<file path="src/rtl/ddr2_arb_pkg.sv">
// Shared types and constants for the DDR2 frame arbiter.
// Instruction codes, FSM encoding, counter widths, address helper.
package ddr2_arb_pkg;

  localparam int BURST_LEN    = 32;
  localparam int FRAME_BURSTS = 38;
  localparam int WR_URGENT    = 64;
  localparam logic [29:0] BUF_STRIDE = 30'h0080000;

  localparam int WCNT_W = $clog2(BURST_LEN);
  localparam int BIDX_W = $clog2(FRAME_BURSTS + 1);

  localparam logic [2:0] INSTR_WR = 3'b000;
  localparam logic [2:0] INSTR_RD = 3'b001;

  typedef enum logic [2:0] {
    IDLE,
    WR_FILL,
    WR_CMD,
    RD_CMD,
    RD_DRAIN
  } arb_state_t;

  function automatic logic [29:0] burst_addr(
    input logic              b,
    input logic [BIDX_W-1:0] idx
  );
    burst_addr = (b ? BUF_STRIDE : 30'd0)
               + 30'(idx) * 30'(BURST_LEN * 8);
  endfunction

endpackage

</file>
<file path="src/rtl/ddr2_frame_arbiter_pingpong.sv">
// Ping-pong frame buffer bookkeeping: full/reading flags,
// write/read buffer selection and frame drop detection.
module fb_pingpong_mgr
  import ddr2_arb_pkg::*;
(
  input  logic clk,
  input  logic reset,
  input  logic frame_done,
  input  logic frame_start,
  input  logic mid_frame,
  input  logic rd_start,
  input  logic rd_last,
  output logic wbuf,
  output logic rbuf,
  output logic frame_ready,
  output logic rd_busy,
  output logic drop
);

  logic [1:0] full;
  logic [1:0] reading;
  logic       newest;
  logic       rd_take;
  logic       sel;

  assign rd_busy     = |reading;
  assign frame_ready = full[newest] & ~reading[newest];

  // A frame completing this cycle counts as the newest for rd_start.
  assign rd_take = rd_start & ~rd_busy & (frame_ready | frame_done);
  assign sel     = frame_done ? wbuf : newest;

  assign drop = (frame_done & reading[~wbuf])
              | (frame_start & mid_frame);

  always_ff @(posedge clk or posedge reset) begin
    if (reset) begin
      full    <= '0;
      reading <= '0;
      wbuf    <= 1'b0;
      rbuf    <= 1'b0;
      newest  <= 1'b0;
    end else begin
      if (frame_done) begin
        full[wbuf] <= 1'b1;
        newest     <= wbuf;
        if (!reading[~wbuf]) begin
          wbuf        <= ~wbuf;
          full[~wbuf] <= 1'b0;
        end
      end
      if (rd_take) begin
        rbuf         <= sel;
        reading[sel] <= 1'b1;
      end
      if (rd_last) begin
        full[rbuf]    <= 1'b0;
        reading[rbuf] <= 1'b0;
      end
    end
  end

endmodule

</file>
<file path="src/rtl/ddr2_frame_arbiter.sv">
// MCB port 0 arbiter: sensor writes vs host reads, ping-pong buffers.
// Optional FRAME_DROP_CNT_EN builds a saturating drop counter.
module ddr2_frame_arbiter
  import ddr2_arb_pkg::*;
(
  input  logic        clk,
  input  logic        reset,
  input  logic        calib_done,
  input  logic        frame_start,
  input  logic [9:0]  wr_fifo_count,
  output logic        wr_fifo_rd_en,
  output logic        p0_wr_en,
  input  logic        p0_wr_full,
  output logic        p0_rd_en,
  input  logic        p0_rd_empty,
  input  logic [9:0]  rd_fifo_space,
  output logic        rd_fifo_wr_en,
  output logic        p0_cmd_en,
  output logic [2:0]  p0_cmd_instr,
  output logic [5:0]  p0_cmd_bl,
  output logic [29:0] p0_cmd_addr,
  input  logic        p0_cmd_full,
  input  logic        rd_start,
  output logic        frame_ready,
  output logic        rd_done,
  output logic [7:0]  drop_count
);

  localparam logic [WCNT_W-1:0] WORD_LAST =
    WCNT_W'(BURST_LEN - 1);
  localparam logic [BIDX_W-1:0] BIDX_LAST =
    BIDX_W'(FRAME_BURSTS - 1);

  arb_state_t state, state_nx;

  logic [WCNT_W-1:0] wcnt;
  logic [BIDX_W-1:0] wr_idx;
  logic [BIDX_W-1:0] rd_idx;
  logic wr_on, last_wr, start_pend;
  logic wbuf, rbuf, rd_busy, drop;
  logic wr_ok, rd_ok, urgent;
  logic wr_pop, rd_pop, cmd_go;
  logic frame_done, rd_last, restart, mid_frame, in_wr;

  assign urgent = wr_fifo_count >= 10'(WR_URGENT);
  assign wr_ok  = wr_on & calib_done
                & (wr_fifo_count >= 10'(BURST_LEN));
  assign rd_ok  = rd_busy & calib_done
                & (rd_fifo_space >= 10'(BURST_LEN));

  assign in_wr     = (state == WR_FILL) | (state == WR_CMD);
  assign restart   = (frame_start | start_pend) & ~in_wr;
  assign mid_frame = wr_on & (wr_idx != '0);

  assign frame_done = cmd_go & (state == WR_CMD)
                    & (wr_idx == BIDX_LAST);
  assign rd_last    = rd_pop & (wcnt == WORD_LAST)
                    & (rd_idx == BIDX_LAST);

  assign wr_fifo_rd_en = wr_pop;
  assign p0_wr_en      = wr_pop;
  assign p0_rd_en      = rd_pop;
  assign rd_fifo_wr_en = rd_pop;
  assign p0_cmd_bl     = 6'(BURST_LEN - 1);

  always_ff @(posedge clk or posedge reset) begin
    if (reset) state <= IDLE;
    else       state <= state_nx;
  end

  always_comb begin
    state_nx = state;
    wr_pop   = 1'b0;
    rd_pop   = 1'b0;
    cmd_go   = 1'b0;
    unique case (state)
      IDLE: begin
        // Urgent writes win; otherwise the last-served side yields.
        if (wr_ok && (!rd_ok || urgent || !last_wr))
          state_nx = WR_FILL;
        else if (rd_ok)
          state_nx = RD_CMD;
      end
      WR_FILL: begin
        wr_pop = !p0_wr_full;
        if (wr_pop && wcnt == WORD_LAST) state_nx = WR_CMD;
      end
      WR_CMD: begin
        cmd_go = !p0_cmd_full;
        if (cmd_go) state_nx = IDLE;
      end
      RD_CMD: begin
        cmd_go = !p0_cmd_full;
        if (cmd_go) state_nx = RD_DRAIN;
      end
      RD_DRAIN: begin
        rd_pop = !p0_rd_empty;
        if (rd_pop && wcnt == WORD_LAST) state_nx = IDLE;
      end
      default: state_nx = IDLE;
    endcase
  end

  always_ff @(posedge clk or posedge reset) begin
    if (reset) begin
      wcnt         <= '0;
      wr_idx       <= '0;
      rd_idx       <= '0;
      wr_on        <= 1'b0;
      last_wr      <= 1'b0;
      start_pend   <= 1'b0;
      p0_cmd_en    <= 1'b0;
      p0_cmd_instr <= 3'b000;
      p0_cmd_addr  <= '0;
      rd_done      <= 1'b0;
    end else begin
      if (wr_pop || rd_pop) wcnt <= wcnt + 1'b1;
      start_pend <= (frame_start | start_pend) & in_wr;
      if (state == IDLE && state_nx != IDLE)
        last_wr <= (state_nx == WR_FILL);
      if (restart) begin
        wr_on  <= 1'b1;
        wr_idx <= '0;
      end else if (cmd_go && state == WR_CMD) begin
        wr_idx <= wr_idx + 1'b1;
        if (frame_done) wr_on <= 1'b0;
      end
      if (rd_pop && wcnt == WORD_LAST)
        rd_idx <= rd_last ? '0 : rd_idx + 1'b1;
      p0_cmd_en <= cmd_go;
      if (cmd_go) begin
        p0_cmd_instr <= (state == WR_CMD) ? INSTR_WR : INSTR_RD;
        p0_cmd_addr  <= (state == WR_CMD)
                      ? burst_addr(wbuf, wr_idx)
                      : burst_addr(rbuf, rd_idx);
      end
      rd_done <= rd_last;
    end
  end

  fb_pingpong_mgr u_pp (
    .clk         (clk),
    .reset       (reset),
    .frame_done  (frame_done),
    .frame_start (restart),
    .mid_frame   (mid_frame),
    .rd_start    (rd_start),
    .rd_last     (rd_last),
    .wbuf        (wbuf),
    .rbuf        (rbuf),
    .frame_ready (frame_ready),
    .rd_busy     (rd_busy),
    .drop        (drop)
  );

`ifdef FRAME_DROP_CNT_EN
  always_ff @(posedge clk or posedge reset) begin
    if (reset)
      drop_count <= '0;
    else if (drop && drop_count != 8'hFF)
      drop_count <= drop_count + 8'd1;
  end
`else
  logic drop_unused;
  assign drop_unused = drop;
  assign drop_count  = 8'h00;
`endif

endmodule
</file>
<file path="config.mk">
export PLATFORM = ihp-sg13g2
export DESIGN_NAME = ddr2_frame_arbiter
export DESIGN_NICKNAME = d
export VERILOG_FILES = /design/src/rtl/ddr2_arb_pkg.sv /design/src/rtl/ddr2_frame_arbiter_pingpong.sv /design/src/rtl/ddr2_frame_arbiter.sv
export SDC_FILE = /design/constraint.sdc
export NUM_CORES = 1
export LEC_CHECK = 0
export BUFFER_PORTS_ARGS = -buffer_cell sg13g2_buf_2
export CORE_UTILIZATION = 47
export DETAILED_ROUTE_END_ITERATION = 8
export PLACE_DENSITY = 0.78
export SLEW_MARGIN = 15
export SYNTH_ARGS = -nofsm -noshare
export SYNTH_HDL_FRONTEND = slang
export SYNTH_HIERARCHICAL = 1
export SYNTH_SLANG_ARGS = --single-unit
</file>
<file path="constraint.sdc">
create_clock -name clk -period 1.3 [get_ports clk]
set_input_delay 0.13 -clock clk [delete_from_list [all_inputs] [get_ports clk]]
set_output_delay 0.13 -clock clk [all_outputs]
set_load 0.02 [all_outputs]
</file>
==> key figures, run 1 <==
Outcome
  – Outcome: completed

Place
  – HPWL after DPL: 5.954 mm
  – Placed insts: 319
  – GPL Wtd Cong: 0.5878
  – I/O Buffers: 32

Global routing
  – Largest net degree at the start of global routing: 9
  – Initial antenna violation count: 0
  – Total GRT Usage: 0.06665
  – Global-route wire length before repair: 12.00 mm
  – Gr ovfl total: 0
  – Vias in the first global route: 1935

Routing
  – Post-DR vias/cell: 5.421
  – DR WL Metal3: 3.754 mm
  – Via count: 1816
  – DR WL Metal4: approximately 80 um
  – Final WL: 7.498 mm
  – Post-route DRC: 0
  – 1st-iter DRT viols: 41
  – Routed wire per std cell: approximately 22 um
  – 1st-pass router iterations: 4
  – Routed length on Metal2: 3.663 mm
  – Post-route ant nets: 0

Clocking
  – Worst-skew pair later-pin latency: 0.22 ns
  – CTS tree: built
  – Total CTS buffers: 9
  – Clk slew on worst S/H paths: ~0.04 ns
  – Clock Root Buffer: buf_4
  – CTS Sinks: 40
  – Clock Path Buffers: 2
  – H-tree levels: 3

Synth
  – Post-Syn Area: 3968 sq um
  – Syn Area/Cell: 14.97 sq um
  – Number of synthesis warnings: 4
  – Mapped Cells: about 270

Die
  – Std-Cell Rows: 23
  – Initial Util: 0.5005
  – Chip width: 126.9 um
  – Core Area: 7929 sq um
  – Tapcell Cnt: 0
  – Die Y-Extent: 126.9 um
  – Die area: 16100 sq um
  – Number of placed I/O pins: 82

Setup path
  – Worst EP arrival: 1.30 ns
  – CP endpoint kind: flop
  – CP max FO: 7
  – Setup CP Type: reg2reg
  – CP Cell Sequence: buf_1 > nand2b_2 > nor4_2 > nand2_1 > nor3_1 > buf_1 > a22oi_1
  – Buf/Inv on CP: 2
  – Slowest cell on crit path: dfrbpq_1
  – WP data required: ~1.4 ns
  – Worst path most repeated cell: buf_1
  – Startpoint types: flop
  – Slowest Stage Delay on Critical Path: between 0.15 and 0.2 ns
  – CP delay by family, top: simple AND/OR/NAND/NOR gates

Power and ir drop
  – Worst vdd ir: ~4200 uV
  – Lkg Pwr: 228.0 nW
  – Tot Pwr: 3.204 mW
  – PwrDens: 693.0 nW/um^2

STA
  – Final setup vio count: 0
  – Worst slew pin tran: 0.2429 ns
  – Worst clock skew: 0.003020 ns
  – Relative slew slack: 0.9031
  – RSZ-0062 raised after global routing: true
  – Period minus WS final: 1.204 ns
  – Hold Vio Cnt, Final: 0
  – Period utilisation layout: 0.9263
  – Max Slew Vio Count: 0
  – Max Clk Rate: just over 0.8 GHz
  – Pins over their fanout limit: 0

Final layout
  – FF+latch area: approximately 2000 sq um
  – Nets: 365
  – Final non-filler cell total: around 340
  – Area of the multi-input gates: between 1500 and 2000 sq um
  – Most common cell after layout, fill and taps aside: dfrbpq_1
  – Number of fillers in the final layout: 428
  – Fraction of layout cells with a size suffix above 1: 0.1522
  – Ant. Diodes: 0
  – Area Overhead vs Synth: 16.51%
  – Most frequent cells in the layout: dfrbpq_1 (40), buf_2 (35), tielo (34), buf_1 (34), nand2_1 (23)

Worst hold path
  – Hold/Removal Path Class: in2reg

Job
  – MaxCap Viol Count: 0
per-layer routing:
| layer | GRT usage | share of wire | vias to the layer above |
|---|---|---|---|
| Metal1 | - | - | 979 |
| Metal2 | 0.1557 | 0.49 | 819 |
| Metal3 | 0.1151 | 0.50 | 18 |
| Metal4 | 0 | 0.011 | 0 |
| Metal5 | 0 | 0 | - |
power by group:
part | switching (mW) | internal, mW
Sequential | 0.0641 | 1.92
Combinational | 0.452 | 0.259
Clock | 0.257 | 0.253
Total | 0.774 | 2.43
state kept, by name (all words and copies together) (netlist names):
signal and cells:
wr_on 1, p0_cmd_en 1, u_pp/reading 2, u_pp/wbuf 1
last_wr 1, wcnt 5, rd_done 1, start_pend 1
wr_idx 6, u_pp/newest 1, p0_cmd_addr 7, u_pp/rbuf 1
rd_idx 6, state 3, p0_cmd_instr 1, u_pp/full 2
cell type report:
| class | instances | area share |
|---|---|---|
| flip-flops and latches | 40 | 0.4239 |
| multi-input cells | 161 | 0.3434 |
| repair buffers | 69 | 0.1221 |
| tie cells | 39 | 0.06122 |
| clock buffers | 9 | 0.02826 |
| inverters | 17 | 0.02119 |
worst reg2reg max path, stage delays in order, from the launching register on:
cell	delay, ns
dfrbpq_1	0.19
buf_1	0.15
nand2b_2	0.11
nor4_2	0.18
nand2_1	0.08
nor3_1	0.15
buf_1	0.14
a22oi_1	0.08
path summary, 6_finish.rpt:
path,slack (ns),depth (start not counted),from,endpoint
worst min register to register,0.28,2,p0_cmd_addr[10]$_DFFE_PP0P_,p0_cmd_addr[10]$_DFFE_PP0P_
worst max-delay path,0.1,7,state[2]$_DFF_PP0_,u_pp/reading[1]$_DFF_PP0_
max in group asynchronous,0.73,3,reset,rd_idx[2]$_DFFE_PP0P_
worst min-delay path,0.11,3,rd_start,u_pp/reading[0]$_DFF_PP0_
min in group asynchronous,0.26,2,reset,wr_on$_DFFE_PP0P_
worst max register to register,0.1,7,state[2]$_DFF_PP0_,u_pp/reading[1]$_DFF_PP0_
through the flow:
step	setup slack, ns	setup TNS [ns]	instance area (sq um)	hold WS (ns)	util
floorplan	0.05030	0	4237	0.2429	-
global placement	-0.04127	-0.07441	4422	0.2713	0.5577
detailed placement	-0.08494	-0.1587	4422	0.2750	0.5577
CTS	0.008584	0	4563	0.09877	0.5755
global route	-0.01970	-0.05199	4623	0.09637	0.5831
finish	0.09575	0	4623	0.1120	0.5831
repair_timing:
action,CTS,global route
setup endpoints to repair,3,7
pin swaps,1,4
gates resized for setup,1,4
cloned,0,0
hold buffers,0,0
setup buffers,1,6
No activity file was read; power rests on OpenSTA's default activity.
==> run 2, diff against run 1 <==
ABC_AREA = 1   (was default)
CORE_UTILIZATION = 46   (was 47)
CTS_CLUSTER_SIZE = 7   (was default)
==> run 2 against run 1 <==
  * Register-to-register slack worse by 0.03 ns
  * Largest cell class unchanged
  * Combinational power grew 3.0%
  * Count of clock-buffer cells in the layout did not move
  * Clock skew grew 0.00051 ns
==> key figures, run 2 <==
Routing
  – Post-route DRC: 0
  – 1st-pass router iterations: 4
  – 1st-iter DRT viols: 84
  – Routed length on Metal2: roughly 4.0 mm
  – Via count: 1666
  – DR WL Metal4: around 110 um
  – Post-DR vias/cell: 5.289
  – Post-route ant nets: 0
  – Final WL: just under 7 mm
  – DR WL Metal3: 2.800 mm
  – Routed wire per std cell: 22.03 um

Power and ir drop
  – Worst vdd ir: around 6800 uV
  – Fraction of power spent switching nets: 0.2419
  – Comb power frac: 0.217
  – Power share of the sequential group: 0.632
  – Net Switching: ~0.8 mW
  – PwrDens: 774.5 nW/um^2
  – Clock power frac: 0.151
  – P_int: 2.553 mW
  – Lkg Pwr: 235.4 nW

STA
  – Period utilisation layout: 0.9492
  – Worst clock skew: 0.003529 ns
  – Worst slew pin tran: 0.2989 ns
  – RSZ-0062 raised after global routing: true
  – Max Clk Rate: ~0.81 GHz
  – Max Slew Vio Count: 0
  – Pins over their fanout limit: 0
  – Final setup vio count: 0
  – Period minus WS final: 1.234 ns
  – Relative slew slack: 0.8808
  – Hold Vio Cnt, Final: 0
  – PnR worst setup slack: 0.06599 ns
  – Setup_tns: 0 ns

Place
  – HPWL after DPL: approximately 5.6 mm
  – GPL Wtd Cong: 0.5116
  – I/O Buffers: 32
  – DP Worst Slack: 0.06048 ns

Final layout
  – Most common cell after layout, fill and taps aside: dfrbpq_1
  – Most frequent cells in the layout: dfrbpq_1 (39), inv_1 (34), tielo (34)
  – Area Overhead vs Synth: 14.36%
  – Nets: 345
  – Top reg by flops: p0_cmd_addr
  – Number of fillers in the final layout: 453
  – Fraction of layout cells with a size suffix above 1: 0.2032
  – Ant. Diodes: 0
  – Max FFs per register: 7
  – Regs by FF count: p0_cmd_addr: 7 flops, rd_idx: 6 flops, wr_idx: 6 flops

Setup path
  – FF-to-FF End: u_pp/rbuf$_DFFE_PP0P_
  – WP data required: 1.40 ns
  – CP endpoint kind: flop
  – R2R setup slack: roughly 0.066 ns
  – R2R Path Start: state[1]$_DFF_PP0_
  – Worst EP arrival: 1.34 ns
  – Worst r2r path cells: 11
  – Startpoint types: flop
  – CP max FO: 5
  – Setup CP Type: reg2reg

Synth
  – Mapped Cells: 258
  – Syn Area/Cell: 14.74 sq um
  – Post-Syn Area: 3803 sq um
  – Number of synthesis warnings: 4

Worst hold path
  – Worst Hold Path EP: start_pend$_DFF_PP0_
  – Hold/Removal Path Class: in2reg
  – Hold path cells: 3
  – Min-delay src: frame_start

Clocking
  – CTS tree: built
  – Clock Path Buffers: 2
  – Clock Root Buffer: buf_4
  – Worst-skew pair later-pin latency: around 0.22 ns
  – CTS Sinks: 40
  – Total CTS buffers: 9
  – Clk slew on worst S/H paths: ~0.040 ns
  – H-tree levels: 3
  – CTS Hold Bufs: 0

Die
  – Initial Util: 0.4847
  – Core Area: approximately 7800 sq um
  – Die area: 15860 sq um
  – Chip width: 125.9 um
  – Std-Cell Rows: 23
  – Die Y-Extent: 125.9 um
  – Tapcell Cnt: 0
  – Number of placed I/O pins: 82

Global routing
  – Global-route wire length before repair: 10.54 mm
  – Gr ovfl total: 0
  – Initial antenna violation count: 0
  – Total GRT Usage: 0.06008
  – Largest net degree at the start of global routing: 9
  – Vias in the first global route: 1709

Outcome
  – Outcome: completed

Job
  – MaxCap Viol Count: 0
-- run 2: what timing repair did --
| item | CTS | global route |
|---|---|---|
| setup buffers | 0 | 4 |
| endpoints found under the setup margin | 0 | 4 |
| resized for setup | 0 | 1 |
-- run 2: power groups by stage --
stage	clock (mW)	combinational [mW]	sequential, mW
after CTS	0.521	0.720	2.13
final	0.508	0.732	2.13
after global placement	0	0.699	2.14
after global routing	0.562	0.812	2.15
after detailed placement	0	0.715	2.15
after floorplan	0	0.428	2.19
-- run 2: cell type report --
type / count / area (sq um) / share of cell area
Clock buffer: 9 / 130.6 / 0.03004
Inverter: 42 / 264.9 / 0.06091
Multi-Input combinational cell: 133 / 1274 / 0.2929
Sequential cell: 40 / 1961 / 0.4510
Tie cell: 39 / 283.0 / 0.06508
Timing Repair Buffer: 52 / 435.5 / 0.1001
-- run 2: worst max-delay path, cell delays in order, from the launching register on --
cell,delay [ns]
dfrbpq_2,0.21
inv_4,0.04
nor2_2,0.07
nand2_2,0.07
nor2_2,0.10
inv_4,0.05
nor3_2,0.18
nand2_2,0.09
o21ai_1,0.08
inv_1,0.06
nand3_1,0.06
nor2b_1,0.10
-- run 2: worst max-delay path by stage --
stage	start	endpoint	slack, ns	cells past startpoint
final	state[1]$_DFF_PP0_	u_pp/rbuf$_DFFE_PP0P_	0.07	11
after global routing	state[1]$_DFF_PP0_	u_pp/rbuf$_DFFE_PP0P_	-0.02	11
after CTS	state[1]$_DFF_PP0_	u_pp/rbuf$_DFFE_PP0P_	0.04	11
after detailed placement	state[1]$_DFF_PP0_	u_pp/rbuf$_DFFE_PP0P_	0.06	11
after global placement	state[1]$_DFF_PP0_	u_pp/rbuf$_DFFE_PP0P_	0.09	11
after floorplan	state[1]$_DFF_PP0_	u_pp/rbuf$_DFFE_PP0P_	0.06	11
-- run 2: layer usage --
layer   part of all wire  global-route usage  vias to the layer above
Metal3              0.40             0.08431                       20
Metal4             0.015                   0                        0
Metal1                 -                   -                      901
Metal5                 0                   0                        -
Metal2              0.58              0.1664                      745
-- run 2: stage by stage --
stage	util	cell area, sq um	hold WS, ns	power, mW	std cells
3_3_place_gp	0.5338	4188	0.2688	2.841	302
5_1_grt	0.5543	4349	0.1044	3.526	315
3_5_place_dp	0.5338	4188	0.2764	2.863	302
6_report	0.5543	4349	0.1074	3.368	315
2_1_floorplan	-	4079	0.2267	2.620	295
4_1_cts	0.5504	4318	0.1006	3.371	311
==> run 3, diff against run 2 <==
RECOVER_POWER = 25   (was default)
==> run 3 against run 2 <==
  * Flip-flop and latch count unchanged
  * Critical path depth stayed put
  * Via count unchanged
  * Sequential share of layout area is essentially flat
  * Critical path type unchanged
  * Largest cell class unchanged
  * Largest power group unchanged
==> key figures, run 3 (synthesis results as in run 2) <==
Outcome
  – Outcome: completed

Clocking
  – CTS Sinks: 40
  – CTS Hold Bufs: 0
  – Total CTS buffers: 9
  – H-tree levels: 3
  – Clk slew on worst S/H paths: roughly 0.040 ns
  – Clock Path Buffers: 2
  – Clock Root Buffer: buf_4
  – Worst-skew pair later-pin latency: 0.22 ns
  – CTS tree: built

Final layout
  – Final non-filler cell total: 315
  – Ant. Diodes: 0
  – Area of the multi-input gates: between 1000 and 1500 sq um
  – Most common cell after layout, fill and taps aside: dfrbpq_1
  – Nets: between 300 and 400
  – Max FFs per register: 7
  – Final core occ: 0.5541
  – Area Overhead vs Synth: 14.31%
  – FF+latch area: a little under 2000 sq um
  – Top reg by flops: p0_cmd_addr
  – Fraction of layout cells with a size suffix above 1: 0.2000
  – Regs by FF count: p0_cmd_addr: 7 flops, rd_idx: 6 flops, wr_idx: 6 flops
  – Most frequent cells in the layout: dfrbpq_1 (39), inv_1 (34), tielo (34)
  – Number of fillers in the final layout: 453

Worst hold path
  – Min-delay src: frame_start
  – Hold path cells: 3
  – Hold/Removal Path Class: in2reg
  – Worst Hold Path EP: start_pend$_DFF_PP0_

Routing
  – Final WL: 6.916 mm
  – Post-route ant nets: 0
  – Post-route DRC: 0
  – DR WL Metal3: 2.756 mm
  – Via count: 1666
  – DR WL Metal4: 186 um
  – Routed wire per std cell: between 20 and 25 um
  – Post-DR vias/cell: 5.289
  – 1st-iter DRT viols: 86
  – 1st-pass router iterations: 4
  – Routed length on Metal2: 3.973 mm

Die
  – Tapcell Cnt: 0
  – Die area: between 15000 and 20000 sq um
  – Chip width: 125.9 um
  – Number of placed I/O pins: 82
  – Die Y-Extent: roughly 130 um
  – Core Area: 7845 sq um
  – Std-Cell Rows: 23
  – Initial Util: 0.4847

STA
  – Worst clock skew: 0.004293 ns
  – RSZ-0062 raised after global routing: true
  – Period minus WS final: 1.229 ns
  – Max Clk Rate: 0.8135 GHz
  – Hold Vio Cnt, Final: 0
  – Relative slew slack: 0.8830
  – Final setup vio count: 0
  – Hold slack: 0.1036 ns
  – Max Slew Vio Count: 0
  – Worst slew pin tran: 0.2934 ns
  – Period utilisation layout: 0.9456
  – Pins over their fanout limit: 0

Power and ir drop
  – Comb power frac: 0.216
  – Clock power frac: 0.151
  – P_int: 2.553 mW
  – Power share of the sequential group: 0.632
  – Tot Pwr: 3.367 mW
  – Fraction of power spent switching nets: 0.2418
  – Lkg Pwr: 235.3 nW
  – PwrDens: between 700 and 800 nW/um^2
  – Net Switching: approximately 0.8 mW
  – Worst vdd ir: 6834 uV

Setup path
  – CP max FO: 5
  – FF-to-FF End: u_pp/rbuf$_DFFE_PP0P_
  – WP data required: around 1.4 ns
  – R2R setup slack: between 0.07 and 0.08 ns
  – Slowest cell on crit path: dfrbpq_2
  – Slowest Stage Delay on Critical Path: 0.21 ns
  – Worst r2r path cells: 11
  – Critical path origin: state[1]$_DFF_PP0_
  – CP delay by family, top: simple AND/OR/NAND/NOR gates
  – Setup CP Type: reg2reg
  – Startpoint types: flop
  – CP Cell Sequence: inv_4 > nor2_2 > nand2_2 > nor2_2 > inv_4 > nor3_2 > nand2_2 > o21ai_1 > inv_1 > nand3_1 > nor2b_1
  – CP endpoint kind: flop
  – Buf/Inv on CP: 3
  – R2R Path Start: state[1]$_DFF_PP0_
  – Worst EP arrival: 1.33 ns

Place
  – GPL Wtd Cong: ~0.5
  – I/O Buffers: 32
  – HPWL after DPL: 5.585 mm
  – Placed insts: between 300 and 400

Global routing
  – Gr ovfl total: 0
  – Initial antenna violation count: 0
  – Total GRT Usage: 0.06008
  – Largest net degree at the start of global routing: 9
  – Vias in the first global route: 1709
  – Global-route wire length before repair: 10.54 mm

Job
  – MaxCap Viol Count: 0
[run 3: tightest hold or removal path, delay by kind of cell]
family                 cells  cell delay (ns)
AO/OA/AOI/OAI              1             0.04
buffers and inverters      1             0.06
AND/OR/NAND/NOR            1             0.04
[run 3: power by group through the flow]
stage / combinational [mW] / clock [mW] / sequential, mW
floorplan: 0.428 / 0 / 2.19
global placement: 0.699 / 0 / 2.14
detailed placement: 0.715 / 0 / 2.15
CTS: 0.720 / 0.521 / 2.13
global route: 0.812 / 0.562 / 2.15
finish: 0.729 / 0.510 / 2.13
[run 3: how the worst max path moves through the flow]
stage,end,cells after the start,slack [ns]
final,u_pp/rbuf$_DFFE_PP0P_,11,0.07
after global routing,u_pp/rbuf$_DFFE_PP0P_,11,-0.02
after CTS,u_pp/rbuf$_DFFE_PP0P_,11,0.04
after detailed placement,u_pp/rbuf$_DFFE_PP0P_,11,0.06
after global placement,u_pp/rbuf$_DFFE_PP0P_,11,0.09
after floorplan,u_pp/rbuf$_DFFE_PP0P_,11,0.06
[run 3: final cells by class]
type,count,area share
multi-input cells,133,0.2930
flip-flops and latches,40,0.4512
repair buffers,52,0.09975
tie cells,39,0.06511
clock buffers,9,0.03005
inverters,42,0.06093
[run 3: metal layers]
| metal | part of all wire | vias up | track usage |
|---|---|---|---|
| Metal4 | 0.027 | 0 | 0 |
| Metal2 | 0.57 | 733 | 0.1664 |
| Metal5 | 0 | - | 0 |
| Metal1 | - | 900 | - |
| Metal3 | 0.40 | 33 | 0.08431 |
[run 3: stage by stage]
| step | instance area (sq um) | TNS, ns | setup WS (ns) |
|---|---|---|---|
| final | 4347 | 0 | 0.07075 |
| after global routing | 4347 | -0.02449 | -0.02449 |
| after CTS | 4318 | 0 | 0.03643 |
| after detailed placement | 4188 | 0 | 0.06048 |
| after global placement | 4188 | 0 | 0.08628 |
| after floorplan | 4079 | 0 | 0.05620 |
[run 3: repair_timing]
| item | CTS | global route |
|---|---|---|
| resized for setup | 0 | 1 |
| setup buffers | 0 | 4 |
| setup endpoints to repair | 0 | 4 |
